**src/rtl/alu_pkg.sv**
```systemverilog
// Shared types for the ALU result stage: opcodes, status flags, buffer states.
package alu_pkg;

  typedef enum logic [2:0] {
    ADD = 3'b000,
    SUB = 3'b001,
    AND = 3'b010,
    OR  = 3'b011,
    XOR = 3'b100,
    NOT = 3'b101
  } opcode_t;

  typedef struct packed {
    logic n;
    logic z;
    logic c;
    logic v;
  } alu_flags_t;

  typedef enum logic [1:0] {
    EMPTY = 2'd0,
    ONE   = 2'd1,
    FULL  = 2'd2
  } buf_state_t;

  // ADD and SUB are the only opcodes whose adder flags are meaningful.
  function automatic logic is_arith(input logic [2:0] opcode);
    return opcode[2:1] == 2'b00;
  endfunction

endpackage

```
**src/rtl/alu_result_stage_if.sv**
```systemverilog
// Upstream/downstream valid-ready bus of the ALU result stage.
interface alu_result_stage_if #(
  parameter int unsigned WIDTH = 16
);
  logic             in_valid;
  logic             in_ready;
  logic [2:0]       in_opcode;
  logic [WIDTH-1:0] in_result;
  logic             in_carry;
  logic             in_overflow;
  logic             out_valid;
  logic             out_ready;
  logic [WIDTH-1:0] out_result;
  logic [3:0]       out_flags;

  // Environment side: drives ALU results in and consumes entries.
  modport master (
    output in_valid, in_opcode, in_result, in_carry, in_overflow, out_ready,
    input  in_ready, out_valid, out_result, out_flags
  );

  // Stage side.
  modport slave (
    input  in_valid, in_opcode, in_result, in_carry, in_overflow, out_ready,
    output in_ready, out_valid, out_result, out_flags
  );
endinterface

```
**src/rtl/alu_flag_gen.sv**
```systemverilog
// Combinational N/Z/C/V derivation; adder-derived flags are masked for logical ops.
module alu_flag_gen
  import alu_pkg::*;
#(
  parameter int unsigned WIDTH = 16
) (
  input  logic [2:0]       opcode,
  input  logic [WIDTH-1:0] result,
  input  logic             carry,
  input  logic             overflow,
  output alu_flags_t       flags
);

  logic arith;

  // Z is reported for every opcode; N/C/V only for ADD/SUB.
  always_comb begin
    arith   = is_arith(opcode);
    flags   = '0;
    flags.n = result[WIDTH-1] & arith;
    flags.z = (result == '0);
    flags.c = carry & arith;
    flags.v = overflow & arith;
  end

endmodule

```
**src/rtl/alu_result_stage.sv**
```systemverilog
// Registered result stage: 2-entry skid FIFO with stored flags and a
// saturating overflow-event counter.
module alu_result_stage
  import alu_pkg::*;
#(
  parameter int unsigned WIDTH = 16,
  parameter int unsigned CNT_W = 8
) (
  input  logic                 clk,
  input  logic                 rst_n,
  alu_result_stage_if.slave    bus,
  input  logic                 ovf_clear,
  output logic [CNT_W-1:0]     ovf_count
);

  localparam logic [CNT_W-1:0] CntMax = '1;

  buf_state_t       state_q, state_d;
  logic [WIDTH-1:0] head_result_q, tail_result_q;
  alu_flags_t       head_flags_q, tail_flags_q;
  logic [CNT_W-1:0] ovf_q;
  alu_flags_t       new_flags;
  logic             push, pop;
  logic             load_head_new, load_tail_new, shift_tail;

  alu_flag_gen #(
    .WIDTH (WIDTH)
  ) u_flag_gen (
    .opcode   (bus.in_opcode),
    .result   (bus.in_result),
    .carry    (bus.in_carry),
    .overflow (bus.in_overflow),
    .flags    (new_flags)
  );

  // Handshake outputs depend only on registered state.
  assign bus.in_ready   = (state_q != FULL);
  assign bus.out_valid  = (state_q != EMPTY);
  assign bus.out_result = head_result_q;
  assign bus.out_flags  = head_flags_q;
  assign ovf_count      = ovf_q;

  assign push = bus.in_valid && bus.in_ready;
  assign pop  = bus.out_valid && bus.out_ready;

  // Buffer state register.
  always_ff @(posedge clk or negedge rst_n) begin
    if (!rst_n) state_q <= EMPTY;
    else        state_q <= state_d;
  end

  // Next state and entry-move controls.
  always_comb begin
    state_d       = state_q;
    load_head_new = 1'b0;
    load_tail_new = 1'b0;
    shift_tail    = 1'b0;
    unique case (state_q)
      EMPTY: begin
        if (push) begin
          load_head_new = 1'b1;
          state_d       = ONE;
        end
      end
      ONE: begin
        if (push && pop) begin
          // New entry replaces the departing head.
          load_head_new = 1'b1;
        end else if (push) begin
          load_tail_new = 1'b1;
          state_d       = FULL;
        end else if (pop) begin
          state_d = EMPTY;
        end
      end
      FULL: begin
        if (pop) begin
          shift_tail = 1'b1;
          state_d    = ONE;
        end
      end
      default: state_d = EMPTY;
    endcase
  end

  // Entry storage; head is what drives the outputs.
  always_ff @(posedge clk or negedge rst_n) begin
    if (!rst_n) begin
      head_result_q <= '0;
      head_flags_q  <= '0;
      tail_result_q <= '0;
      tail_flags_q  <= '0;
    end else begin
      if (load_head_new) begin
        head_result_q <= bus.in_result;
        head_flags_q  <= new_flags;
      end else if (shift_tail) begin
        head_result_q <= tail_result_q;
        head_flags_q  <= tail_flags_q;
      end
      if (load_tail_new) begin
        tail_result_q <= bus.in_result;
        tail_flags_q  <= new_flags;
      end
    end
  end

  // Saturating overflow counter; clear wins over a same-cycle increment.
  always_ff @(posedge clk or negedge rst_n) begin
    if (!rst_n) begin
      ovf_q <= '0;
    end else if (ovf_clear) begin
      ovf_q <= '0;
    end else if (push && new_flags.v && (ovf_q != CntMax)) begin
      ovf_q <= ovf_q + 1'b1;
    end
  end

endmodule

```
**src/flat_wrapper.sv**
```systemverilog
// flat-port wrapper written by rule: the top's interface ports become plain ports
module alu_result_stage_flat import alu_pkg::*;
#(
  parameter int unsigned WIDTH = 16,
  parameter int unsigned CNT_W = 8
)
  (clk, rst_n, ovf_clear, ovf_count, bus_in_valid, bus_in_opcode, bus_in_result, bus_in_carry, bus_in_overflow, bus_out_ready, bus_in_ready, bus_out_valid, bus_out_result, bus_out_flags);
  alu_result_stage_if #(.WIDTH(WIDTH)) bus_i ();
  input  logic clk;
  input  logic rst_n;
  input  logic ovf_clear;
  output logic [CNT_W-1:0] ovf_count;
  input wire logic [$bits(bus_i.in_valid)-1:0] bus_in_valid;
  input wire logic [$bits(bus_i.in_opcode)-1:0] bus_in_opcode;
  input wire logic [$bits(bus_i.in_result)-1:0] bus_in_result;
  input wire logic [$bits(bus_i.in_carry)-1:0] bus_in_carry;
  input wire logic [$bits(bus_i.in_overflow)-1:0] bus_in_overflow;
  input wire logic [$bits(bus_i.out_ready)-1:0] bus_out_ready;
  output wire logic [$bits(bus_i.in_ready)-1:0] bus_in_ready;
  output wire logic [$bits(bus_i.out_valid)-1:0] bus_out_valid;
  output wire logic [$bits(bus_i.out_result)-1:0] bus_out_result;
  output wire logic [$bits(bus_i.out_flags)-1:0] bus_out_flags;
  assign bus_i.in_valid = bus_in_valid;
  assign bus_i.in_opcode = bus_in_opcode;
  assign bus_i.in_result = bus_in_result;
  assign bus_i.in_carry = bus_in_carry;
  assign bus_i.in_overflow = bus_in_overflow;
  assign bus_i.out_ready = bus_out_ready;
  assign bus_in_ready = bus_i.in_ready;
  assign bus_out_valid = bus_i.out_valid;
  assign bus_out_result = bus_i.out_result;
  assign bus_out_flags = bus_i.out_flags;
  alu_result_stage #(.WIDTH(WIDTH), .CNT_W(CNT_W)) u_core (.clk(clk), .rst_n(rst_n), .bus(bus_i), .ovf_clear(ovf_clear), .ovf_count(ovf_count));
endmodule
```
**config.mk**
```make
export PLATFORM = ihp-sg13g2
export DESIGN_NAME = alu_result_stage_flat
export DESIGN_NICKNAME = d
export VERILOG_FILES = /design/src/rtl/alu_pkg.sv /design/src/rtl/alu_result_stage_if.sv /design/src/rtl/alu_flag_gen.sv /design/src/rtl/alu_result_stage.sv /design/src/flat_wrapper.sv
export SDC_FILE = /design/constraint.sdc
export NUM_CORES = 1
export LEC_CHECK = 0
export BUFFER_PORTS_ARGS = -buffer_cell sg13g2_buf_2
export CAP_MARGIN = 30
export CORE_MARGIN = 24
export CORE_UTILIZATION = 45
export CTS_CLUSTER_SIZE = 5
export DETAILED_ROUTE_END_ITERATION = 6
export GPL_TIMING_DRIVEN = 0
export HOLD_SLACK_MARGIN = 0.15
export PLACE_DENSITY = 0.83
export SETUP_SLACK_MARGIN = 0.3
export SLEW_MARGIN = 20
export SYNTH_ARGS = -nofsm -noshare
export SYNTH_HDL_FRONTEND = slang
export SYNTH_SLANG_ARGS = --single-unit
```
**constraint.sdc**
```tcl
create_clock -name clk -period 1 [get_ports clk]
set_input_delay 0.25 -clock clk [delete_from_list [all_inputs] [get_ports clk]]
set_output_delay 0.25 -clock clk [all_outputs]
set_load 0.005 [all_outputs]
```
* Word level (Yosys, flattened, before mapping)
Cells that the tools add are included.
** Word-level totals
- Register bits :: 50
- Input bits :: 26
- Output and inout bits :: 30
- Word-level logic and storage cells :: 55
** Operators by class
- $add $sub $neg :: 1
- Eq/ne operators :: 8
- Mux-type cells :: 19
- Bitwise gates (word level) :: 3
- Reduce and logical (&&, ||, !) cells :: 12
** Operator list (number)
- 16-bit 2-to-1 mux :: 2
- 16-bit logical NOT :: 1
- 8-bit 2-to-1 mux :: 2
- 2-bit 2-to-1 mux :: 5
- 8-bit by 1-bit adder with 8-bit output (second input constant) :: 1
- 4-bit 2-to-1 mux :: 2
- 8-bit inequality test (second input constant) :: 1
- 1-bit 2-to-1 mux :: 6
- 2-bit one-hot mux with 3 select lines :: 1
- 2-bit nonzero test :: 3
- 1-bit logical AND :: 5
- 2-bit logical NOT :: 2
- 2-bit by 1-bit inequality test with 1-bit output (second input constant) :: 2
- 2-bit inequality test (second input constant) :: 2
- 4-bit AND reduction :: 1
- 1-bit AND :: 3
- 3-bit by 1-bit inequality test with 1-bit output (second input constant) :: 1
- 2-bit by 1-bit equality test with 1-bit output (second input constant) :: 1
- 2-bit equality test (second input constant) :: 1
- 1-bit one-hot mux with 2 select lines :: 1

* Depth between registers and ports, before layout
Gate-level depths: netlist of the first run.
- Depth in word-level cells :: 6
- Depth in mapped cells :: 6
- Mapped depth without buffers :: 4

* Hierarchy
A second synthesis of the first run with hierarchy kept.
** Second synthesis, totals
- Cell total of the unflattened synthesis :: 202
- Area total of the unflattened synthesis :: 4152.4 um^2
** By module, submodules not included
- alu_result_stage :: times used 1, cells each 193, area each 4027.2 um^2, sequential area each 2449.4 um^2
- alu_flag_gen :: times used 1, cells each 9, area each 125.2 um^2, sequential area each 0.0 um^2

* Least setup slack after synthesis of the first run
No wires, ideal clock.
- Kind :: input-to-reg
- From :: input bus_in_opcode[1]
- To :: register u_core.ovf_q[3], in the netlist u_core.ovf_count[3]
- Library setup time :: 122 ps
- Arrival time :: 951 ps
- Data required time :: 878 ps
- Path slack :: -72 ps
- Stages :: 4
- Path buffers :: 0
- Cells stage by stage :: nor2_2 > nand4_1 > nor4_2 > mux2_1
** Between the ends
- Word-level cells in the longest chain between the ends :: 5
** RTL lines
- from (decl) :: RTL line flat_wrapper.sv:14 : input wire logic [$bits(bus_i.in_opcode)-1:0] bus_in_opcode;
- 2-bit logical NOT :: RTL line alu_pkg.sv:28 : return opcode[2:1] == 2'b00;
- 1-bit AND :: RTL line alu_flag_gen.sv:23 : flags.v = overflow & arith;
- 1-bit logical AND (2 in a row) :: RTL line alu_result_stage.sv:114 : end else if (push && new_flags.v && (ovf_q != CntMax)) begin
- 2-bit nonzero test (no line)
- to (signal assigned) :: RTL line alu_result_stage.sv:115 : ovf_q <= ovf_q + 1'b1;
- to (decl) :: RTL line alu_result_stage.sv:21 : logic [CNT_W-1:0] ovf_q;
No other way between the ends.
A chain may end at the register's enable or synchronous reset.

* Worst setup path after layout of the first run
- From :: register u_core.state_q[0]
- To :: register u_core.ovf_q[2], in the netlist u_core.ovf_count[2]
** Between the ends
- Word-level cells in the longest chain between the ends :: 5
** RTL lines
- from (decl) :: RTL line alu_result_stage.sv:18 : buf_state_t state_q, state_d;
- from (signal assigned) :: RTL line alu_result_stage.sv:49 : else state_q <= state_d;
- 2-bit inequality test :: RTL line alu_result_stage.sv:37 : assign bus.in_ready = (state_q != FULL);
- 1-bit logical AND :: RTL line alu_result_stage.sv:43 : assign push = bus.in_valid && bus.in_ready;
- 1-bit logical AND (2 in a row) :: RTL line alu_result_stage.sv:114
- 2-bit nonzero test (no line)
No other way between the ends.

==> run_results.csv, run 1 <==
group,metric,value,unit
global_route,grt_pass1_wl,13800,um
routing,drt-initial-drc-count,135,
layout,layout.nets,358,
critical_path,crit_chain,"nand2b_2 -> nand4_1 -> buf_4 -> buf_1 -> nor3_2 -> mux2_1",
logic_synthesis,yosysTopAreaCellShare,57.8,%
placement,gp_congestion,0.540,
layout,area_delta_synth_final,44.6,%
routing,wl_per_cell,27.9,um
sta,timing_hold_violations_final,0,
global_route,first_global_vias,1992,
clocking,cts_tree,"done",
floorplanning,start_util,46.3,%
routing,wl,9370,um
placement,dp_cells,259,
pwr,leakagePower,243,nW
placement,placed_area,4960,um2
critical_path,cpPeakStageDelay,0.22,ns
clocking,clock_sinks,50,
logic_synthesis,yosys_warnings,1,
floorplanning,rows,25,
routing,top_layer,"Metal4",
sta,fmax,986,MHz
critical_path,critPathSlowestCell,"dfrbpq_2",
floorplanning,io_pins,56,
sta,worst_slack,-0.0140,ns
logic_synthesis,synth_xor_area_share,0,%
layout,antenna_cells,0,
critical_path,path_class,"reg2reg",
floorplanning,die_h,145,um
critical_path,critPathRequiredTime,1.12,ns
logic_synthesis,netlist-cell-type-count,27,
layout,fin_area,6130,um2
layout,drive_above_1_share,36.9,%
clocking,path_clk_slew,0.05,ns
run,drv_cap,0,
sta,worst_pin_slew,0.259,ns
logic_synthesis,synth_area_leaders,"dfrbpq_1 58%, mux2_1 24%, nand2_1 2.6%",
sta,skew,0.00686,ns
logic_synthesis,synth-simple-area-share,12.3,%
clocking,cts_root_buf,"buf_4",
logic_synthesis,avgSynthCellArea,22.3,um2
logic_synthesis,synth_area_leader_cell,"dfrbpq_1",
critical_path,critPathArrivalTime,1.13,ns
sta,finalMaxSlewViolations,0,
floorplanning,dieArea,21000,um2
pwr,irDropWorstVdd,5.55,mV
routing,route.detailed.drc,0,
clocking,insertion_delay,0.24,ns
logic_synthesis,postSynthCellCount,190,
clocking,cts_made_buffers,9,
layout,final_cells,336,
critical_path,r2r_slack,-0.01,ns
logic_synthesis,synth_comb_area_leader,"multiplexers",
global_route,track_usage,5.90,%
critical_path,path_max_fanout,5,
global_route,antenna_found_initial,0,
sta,rsz0062_at_grt,"true",
critical_path,cp-start-kind,"flip-flop",
routing,routed_via_density,5.74,
routing,drtPass1Iterations,4,
sta,post-route-min-period,1.01,ns
critical_path,end_kind,"flip-flop",
floorplanning,taps,0,
pwr,powerDensity,914,nW/um2
sta,drv_fanout,0,
logic_synthesis,synth_compound_area_share,4.07,%
routing,via_count,1928,
logic_synthesis,yosysSeqAreaShare,57.8,%
status,violations,"setup timing",
sta,finalCritPeriodShare,101,%
logic_synthesis,synth_most_common_cell,"mux2_1",
routing,wl_metal4,79,um
clocking,clk_path_buf_depth,2,
placement,place_hpwl,6480,um
routing,ant_nets,0,
placement,portBuffers,54,
logic_synthesis,syn_area,4240,um2
logic_synthesis,synth_nets,216,
logic_synthesis,synth_mux_area_share,23.5,%
floorplanning,core_area,9160,um2
floorplanning,fp.dieW,145,um
logic_synthesis,synth_seq_cells,50,
logic_synthesis,synth_flop_cell,"dfrbpq_1",
global_route,overflow,0,
sta,worst_slew_margin_rel,89.7,%
clocking,htree_levels,3,
sta,setup_viol,3,
routing,wl_metal2,5200,um
routing,routed-wl-metal3,4090,um
global_route,grt_start_max_net_pins,9,
min_path,hold_class,"in2reg",
logic_synthesis,synth_common_cells,"55 x mux2_1, 50 x dfrbpq_1, 15 x nand2_1",
status,status,"complete, but fails checks",
critical path, delay by kind of cell, from the launching register on:
kind	cells	cell delay, ns
and+or+nand+nor	3	0.32
DFF	1	0.22
buffers and inverters	2	0.20
muxes	1	0.18
per-stage QoR:
step / TNS [ns] / hold slack, ns / setup slack [ns] / total power, mW / util (%)
3_3_place_gp: -6.42 / 0.271 / -0.236 / 4.44 / 53.0
5_1_grt: -0.822 / 0.183 / -0.0744 / 5.83 / 66.9
2_1_floorplan: -0.107 / 0.262 / -0.0483 / 4.10 / -
4_1_cts: 0 / 0.183 / 0.0111 / 5.50 / 63.5
3_5_place_dp: -10.09 / 0.277 / -0.292 / 4.49 / 54.2
6_report: -0.0244 / 0.194 / -0.0140 / 5.61 / 66.9
cells by family (layout without fill, tap and decap cells):
group | count (synthesis) | count (layout)
compound gates | 18 | 18
flops | 50 | 50
mux | 55 | 55
simple gates | 54 | 54
buf+inv | 13 | 159
worst paths after layout:
check / from / end / cells after the start
max: u_core.state_q[0] / u_core.ovf_count[2] / 6
min: bus_out_ready / u_core.state_q[1] / 2
min reg2reg: u_core.tail_flags_q[0] / u_core.tail_flags_q[0] / 2
min in group asynchronous: rst_n / u_core.tail_flags_q[1] / 3
max in group asynchronous: rst_n / u_core.bus.out_result[8] / 4
max reg2reg: u_core.state_q[0] / u_core.ovf_count[2] / 6
per-layer routing:
layer | track usage (%) | vias to the layer above
Metal5 | 0 | -
Metal4 | 0 | 0
Metal3 | 9.20 | 18
Metal2 | 15.1 | 897
Metal1 | - | 1013
cells in the final DEF, fill, tap and decap left out, types with 2 or more instances in the layout:
cell      instances
nand4_1           5
buf_8            13
dfrbpq_2         14
buf_1            57
nor2_2            2
nand2b_1          3
buf_16            9
nor2b_1           3
buf_4            15
o21ai_1          12
nand2_2           7
buf_2            55
mux2_1           55
nor3_2            2
inv_1            10
nor4_1            4
and4_1            3
nor4_2            2
a21oi_1           3
nand3_1           2
nor2_1            4
nand2_1           8
dfrbpq_1         36
sequential cells by signal, summed over array words and instances (netlist names):
name	count
u_core.tail_result_q	16
u_core.bus.out_result	16
u_core.state_q	2
u_core.bus.out_flags	4
u_core.tail_flags_q	4
u_core.ovf_count	8
layout make-up:
cell class / instances / area, um2
buffer: 9 / 221
clock buffer: 9 / 131
clock inverter: 6 / 32.7
fill: 416 / 3030
inverter: 4 / 21.8
multi-input combinational: 127 / 1760
sequential: 50 / 2470
timing repair buffer: 131 / 1490
what timing repair did:
action	in CTS	in global routing
setup buffers	44	18
endpoints found under the hold margin	0	0
resized for setup	56	17
hold buffers	0	0
pin swaps	10	9
gates cloned	0	0
endpoints found under the setup margin	94	80
power breakdown:
| part | internal (mW) | switching (mW) |
|---|---|---|
| combinational | 0.848 | 0.418 |
| sequential | 3.38 | 0.162 |
| clock | 0.350 | 0.453 |
| total | 4.57 | 1.03 |
No activity file was read; power rests on OpenSTA's default activity.
==> run 2: changes to the inputs <==
Settings changed: CELL_PAD_IN_SITES_DETAIL_PLACEMENT set to 0, CELL_PAD_IN_SITES_GLOBAL_PLACEMENT set to 1, CORE_MARGIN 24 to 22, CORE_UTILIZATION 45 to 40, PLACE_DENSITY 0.83 to 0.88, SETUP_SLACK_MARGIN 0.3 to not set.
==> run_results.csv, run 2 (synthesized netlist as in run 1, its figures left out) <==
group,metric,value,unit
placement,portBuffers,54,
status,status,"complete, no violations",
routing,route.detailed.drc,0,
clocking,htree_levels,3,
critical_path,critPathSlowestCell,"dfrbpq_2",
sta,fmax,1020,MHz
clocking,cts_root_buf,"buf_4",
layout,antenna_cells,0,
global_route,grt_pass1_wl,12700,um
layout,final_util,50.3,%
critical_path,cp-start-kind,"flip-flop",
placement,dp_cells,259,
critical_path,path_max_fanout,6,
sta,timing_hold_violations_final,0,
floorplanning,taps,0,
critical_path,critPathArrivalTime,1.11,ns
global_route,track_usage,5.49,%
sta,rsz0062_at_grt,"true",
floorplanning,fp.dieW,147,um
layout,final_cells,284,
global_route,overflow,0,
layout,fill_cells,584,
sta,worst_pin_slew,0.279,ns
min_path,hold_class,"in2reg",
pwr,p_clk_share,15.2,%
pwr,switchingPower,0.957,mW
pwr,p_seq_share,67.0,%
sta,finalMaxSlewViolations,0,
floorplanning,rows,27,
routing,via_count,1699,
clocking,cts_made_buffers,9,
pwr,switching_share,18.1,%
sta,finalCritPeriodShare,97.8,%
critical_path,end_kind,"flip-flop",
critical_path,path_class,"reg2reg",
placement,place_hpwl,6470,um
global_route,grt_use_metal3,8.80,%
global_route,busiest_layer,"Metal2",
run,drv_cap,0,
sta,skew,0.00525,ns
floorplanning,die_h,147,um
floorplanning,dieArea,21600,um2
clocking,clk_path_buf_depth,2,
global_route,antenna_found_initial,0,
global_route,grt_start_max_net_pins,9,
layout,layout.cells.most_common_list,"59 x buf_2, 55 x mux2_1, 45 x dfrbpq_1, 19 x buf_1, 14 x nand2_1",
clocking,insertion_delay,0.24,ns
clocking,cts_hold_buffers,0,
floorplanning,core_area,10500,um2
critical_path,critPathRequiredTime,1.13,ns
routing,drt-initial-drc-count,58,
clocking,path_clk_slew,0.05,ns
global_route,first_global_vias,1826,
critical_path,crit_chain,"nand2b_2 -> nand4_1 -> buf_4 -> nor4_2 -> mux2_1",
floorplanning,io_pins,56,
routing,drtPass1Iterations,4,
sta,worst_slew_margin_rel,88.9,%
layout,layout.nets,306,
pwr,pwr-share-comb,17.8,%
routing,ant_nets,0,
sta,setup_viol,0,
sta,drv_fanout,0,
sta,post-route-min-period,0.978,ns
layout,area_delta_synth_final,24.3,%
routing,wl_per_cell,30.2,um
global_route,use_metal2,13.7,%
pwr,irDropWorstVdd,6.60,mV
routing,wl,8590,um
pwr,intPower,4.32,mW
placement,gp_congestion,0.534,
routing,routed_via_density,5.98,
pwr,leakagePower,360,nW
pwr,powerDensity,1000,nW/um2
critical_path,cpPeakStageDelay,0.21,ns
clocking,clock_sinks,50,
global_route,grt.metal4_usage,0.0217,%
clocking,cts_tree,"done",
layout,drive_above_1_share,32.7,%
layout,final_common_cell,"buf_2",
floorplanning,start_util,40.4,%
-- run 2: cell types whose count changed in the layout (fill, tap and decap cells not counted), sizes merged --
cell,change
buf,-52
-- run 2: routing by layer --
layer   part of all wire, %  routed length [um]
Metal5                    0                   0
Metal4                 0.94                  81
Metal3                   45                3840
Metal2                   54                4660
-- run 2: what timing repair did --
item / CTS / global route
setup buffers: 4 / 7
gates resized for setup: 20 / 15
gates cloned: 0 / 0
setup endpoints to repair: 38 / 32
pin swaps: 2 / 3
-- run 2: critical path, delay by kind of cell (launching register included) --
family / cells / cell delay, ns
buffers and inverters: 1 / 0.12
and+or+nand+nor: 3 / 0.35
muxes: 1 / 0.18
DFF: 1 / 0.21
-- run 2: power groups by stage --
stage          Combinational (mW)  Clock [mW]  Sequential (mW)
2_1_floorplan               0.522           0             3.53
3_3_place_gp                0.836           0             3.56
3_5_place_dp                0.882           0             3.57
4_1_cts                     0.921       0.838             3.54
5_1_grt                      1.01       0.918             3.58
6_report                    0.937       0.804             3.54
-- run 2: cell type report --
| class | instances | area (um2) | share of cell area [%] |
|---|---|---|---|
| multi-input cells | 127 | 1720 | 32.7 |
| plain buffers | 8 | 120 | 2.27 |
| repair buffers | 80 | 784 | 14.9 |
| clock buffers | 9 | 131 | 2.48 |
| clock inverters | 6 | 32.7 | 0.620 |
| flip-flops and latches | 50 | 2460 | 46.7 |
| inverters | 4 | 21.8 | 0.413 |
-- run 2: worst paths after layout --
kind / depth (start not counted) / to / slack, ns / start
worst min register to register: 2 / u_core.tail_flags_q[3] / 0.29 / u_core.tail_flags_q[3]
worst max-delay path: 5 / u_core.ovf_count[3] / 0.02 / u_core.state_q[0]
max in group asynchronous: 3 / u_core.tail_result_q[5] / 0.28 / rst_n
min in group asynchronous: 2 / u_core.ovf_count[7] / 0.37 / rst_n
worst max register to register: 5 / u_core.ovf_count[3] / 0.02 / u_core.state_q[0]
worst min-delay path: 2 / u_core.state_q[1] / 0.18 / bus_out_ready
-- run 2: through the flow --
step | setup WS (ns) | TNS, ns | power, mW | hold slack [ns] | area (um2)
after floorplan | -0.0492 | -0.109 | 4.05 | 0.262 | 4240
after global placement | -0.255 | -12.47 | 4.39 | 0.273 | 4730
after detailed placement | -0.388 | -11.06 | 4.45 | 0.277 | 4840
after CTS | 0.00853 | 0 | 5.30 | 0.172 | 5120
after global routing | -0.0465 | -0.107 | 5.51 | 0.174 | 5270
final | 0.0216 | 0 | 5.28 | 0.184 | 5270
==> run 3: changes to the inputs <==
Settings changed: PLACE_DENSITY 0.88 to 0.89, SYNTH_HIERARCHICAL set to 1.
==> run_results.csv, run 3 <==
group,metric,value,unit
clocking,clk_path_buf_depth,2,
critical_path,cpPeakStageDelay,0.21,ns
pwr,powerDensity,983,nW/um2
layout,antenna_cells,0,
sta,post-route-min-period,1.01,ns
sta,timing_hold_violations_final,0,
floorplanning,io_pins,56,
floorplanning,dieArea,21300,um2
clocking,cts_root_buf,"buf_4",
critical_path,crit_buf_inv,3,
clocking,htree_levels,3,
critical_path,end_kind,"output pin",
global_route,overflow,0,
sta,skew,0.00566,ns
logic_synthesis,synth_common_cells,"50 x dfrbpq_1, 23 x inv_1, 23 x mux2_1",
routing,wl_per_cell,28.8,um
floorplanning,core_area,10000,um2
global_route,grt_start_max_net_pins,9,
logic_synthesis,synth_nets,228,
clocking,cts_tree,"done",
critical_path,path_max_fanout,4,
pwr,power,5.29,mW
sta,drv_fanout,0,
layout,layout.nets,328,
pwr,leakagePower,326,nW
placement,gp_congestion,0.522,
critical_path,reg2reg_from,"u_core/state_q[1]",
status,violations,"setup timing",
floorplanning,rows,26,
layout,fin_area,5380,um2
logic_synthesis,synth_most_common_cell,"dfrbpq_1",
layout,drive_above_1_share,32.0,%
floorplanning,taps,0,
sta,setup_viol,4,
status,status,"complete, but fails checks",
pwr,pwr-share-comb,18.2,%
logic_synthesis,synth_seq_cells,50,
logic_synthesis,synth_flop_cell,"dfrbpq_1",
sta,worst_pin_slew,0.253,ns
critical_path,critPathArrivalTime,0.76,ns
sta,finalMaxSlewViolations,0,
clocking,clock_sinks,50,
global_route,track_usage,5.75,%
floorplanning,start_util,41.5,%
critical_path,critPathRequiredTime,0.75,ns
routing,drt-initial-drc-count,92,
layout,area_delta_synth_final,29.6,%
logic_synthesis,avgSynthCellArea,20.6,um2
placement,placed_area,4790,um2
sta,finalCritPeriodShare,101,%
critical_path,crit_chain,"nor2b_2 -> buf_8 -> inv_4 -> buf_8",
pwr,p_seq_share,66.6,%
layout,layout.cells.most_common_list,"55 x buf_2, 48 x dfrbpq_1, 28 x inv_1, 25 x buf_1, 23 x mux2_1",
logic_synthesis,netlist-cell-type-count,26,
sta,worst_slew_margin_rel,89.9,%
clocking,path_clk_slew,0.05,ns
routing,wl,8830,um
critical_path,path_class,"reg2out",
critical_path,critPathSlowestCell,"dfrbpq_2",
sta,rsz0062_at_grt,"true",
routing,ant_nets,0,
logic_synthesis,yosysSeqAreaShare,59.0,%
pwr,intPower,4.29,mW
logic_synthesis,yosysTopAreaCellShare,59.0,%
clocking,insertion_delay,0.24,ns
logic_synthesis,syn_area,4150,um2
global_route,antenna_found_initial,0,
layout,final_common_cell,"buf_2",
routing,via_count,1830,
critical_path,critical-path-top-delay-family,"flip-flops",
critical_path,cp-start-kind,"flip-flop",
critical_path,startpoint,"u_core/state_q[1]",
critical_path,crit_top_cell,"buf_8",
run,drv_cap,0,
global_route,first_global_vias,1979,
routing,route.detailed.drc,0,
clocking,cts_made_buffers,9,
sta,fin_hold_ws,0.181,ns
logic_synthesis,yosys_warnings,5,
pwr,switchingPower,1.00,mW
logic_synthesis,postSynthCellCount,202,
placement,place_hpwl,6600,um
global_route,grt_pass1_wl,13300,um
sta,worst_slack,-0.0145,ns
floorplanning,fp.dieW,146,um
pwr,irDropWorstVdd,11.0,mV
routing,routed_via_density,5.98,
sta,fmax,986,MHz
pwr,switching_share,18.9,%
routing,drtPass1Iterations,4,
layout,final_util,53.8,%
floorplanning,die_h,146,um
critical_path,r2r_slack,-0.01,ns
pwr,p_clk_share,15.2,%
logic_synthesis,synth_area_leaders,"dfrbpq_1 59%, mux2_1 10%, a22oi_1 5.0%",
placement,portBuffers,53,
min_path,min-delay-start,"bus_out_ready",
logic_synthesis,synth_area_leader_cell,"dfrbpq_1",
min_path,hold_class,"in2reg",
-- run 3: cell count changes after synthesis, moves of 5 or more --
| cell | before | now |
|---|---|---|
| o21ai_1 | 12 | 22 |
| a22oi_1 | 0 | 19 |
| inv_1 | 4 | 23 |
| mux2_1 | 55 | 23 |
| buf_8 | 0 | 5 |
| nand2_1 | 15 | 3 |
-- run 3: layout make-up --
cell class	count	area, um2
fill	557	4620
multi-input combinational	120	1430
inverter	23	131
clock buffer	9	131
timing repair buffer	89	996
buffer	9	210
sequential	50	2450
clock inverter	6	32.7
-- run 3: final timing paths --
path                                        endpoint  cells past startpoint
min in group asynchronous          u_core/state_q[1]                      2
max in group asynchronous        u_core/ovf_count[7]                      3
min                                u_core/state_q[1]                      2
max                                     bus_in_ready                      4
min reg2reg                 u_core/bus.out_result[5]                      2
max reg2reg                u_core/bus.out_result[12]                      8
-- run 3: what timing repair did --
action,4_1_cts,5_1_grt
pin swaps,4,14
endpoints found under the hold margin,1,0
setup buffers,11,8
setup endpoints to repair,35,41
hold buffers,1,0
gates resized for setup,29,13
-- run 3: logic make-up after synthesis --
family	count (synthesis)	share of synthesized area, %
mux	23	10.0
compound gates	47	11.1
simple gates	50	12.3
flops	50	59.0
buf+inv	32	7.56
-- run 3: worst reg2reg max path, stage delays in order (launching register included) --
cell	delay, ns
dfrbpq_2	0.21
nor2b_2	0.13
and2_2	0.14
buf_8	0.08
buf_16	0.07
buf_16	0.07
buf_16	0.07
a22oi_1	0.05
o21ai_1	0.05
-- run 3: power groups by stage --
stage          sequential (mW)  combinational [mW]  clock [mW]
2_1_floorplan             3.52               0.452           0
3_3_place_gp              3.54               0.772           0
3_5_place_dp              3.56               0.811           0
4_1_cts                   3.52               0.942       0.828
5_1_grt                   3.56                1.05       0.898
6_report                  3.52               0.962       0.806
-- run 3: metrics by stage --
stage	instances	setup TNS (ns)	setup WS (ns)
2_1_floorplan	202	-0.000548	-0.000548
3_3_place_gp	255	-8.90	-0.149
3_5_place_dp	272	-14.04	-0.585
4_1_cts	299	-0.372	-0.0595
5_1_grt	306	-0.746	-0.0723
6_report	306	-0.0290	-0.0145
-- run 3: routing by layer --
metal   track usage, %  routed length, um  vias to the layer above
Metal3            9.54               4170                       35
Metal4               0                211                        0
Metal1               -                  -                      955
Metal2            14.0               4440                      840
Metal5               0                  0                        -
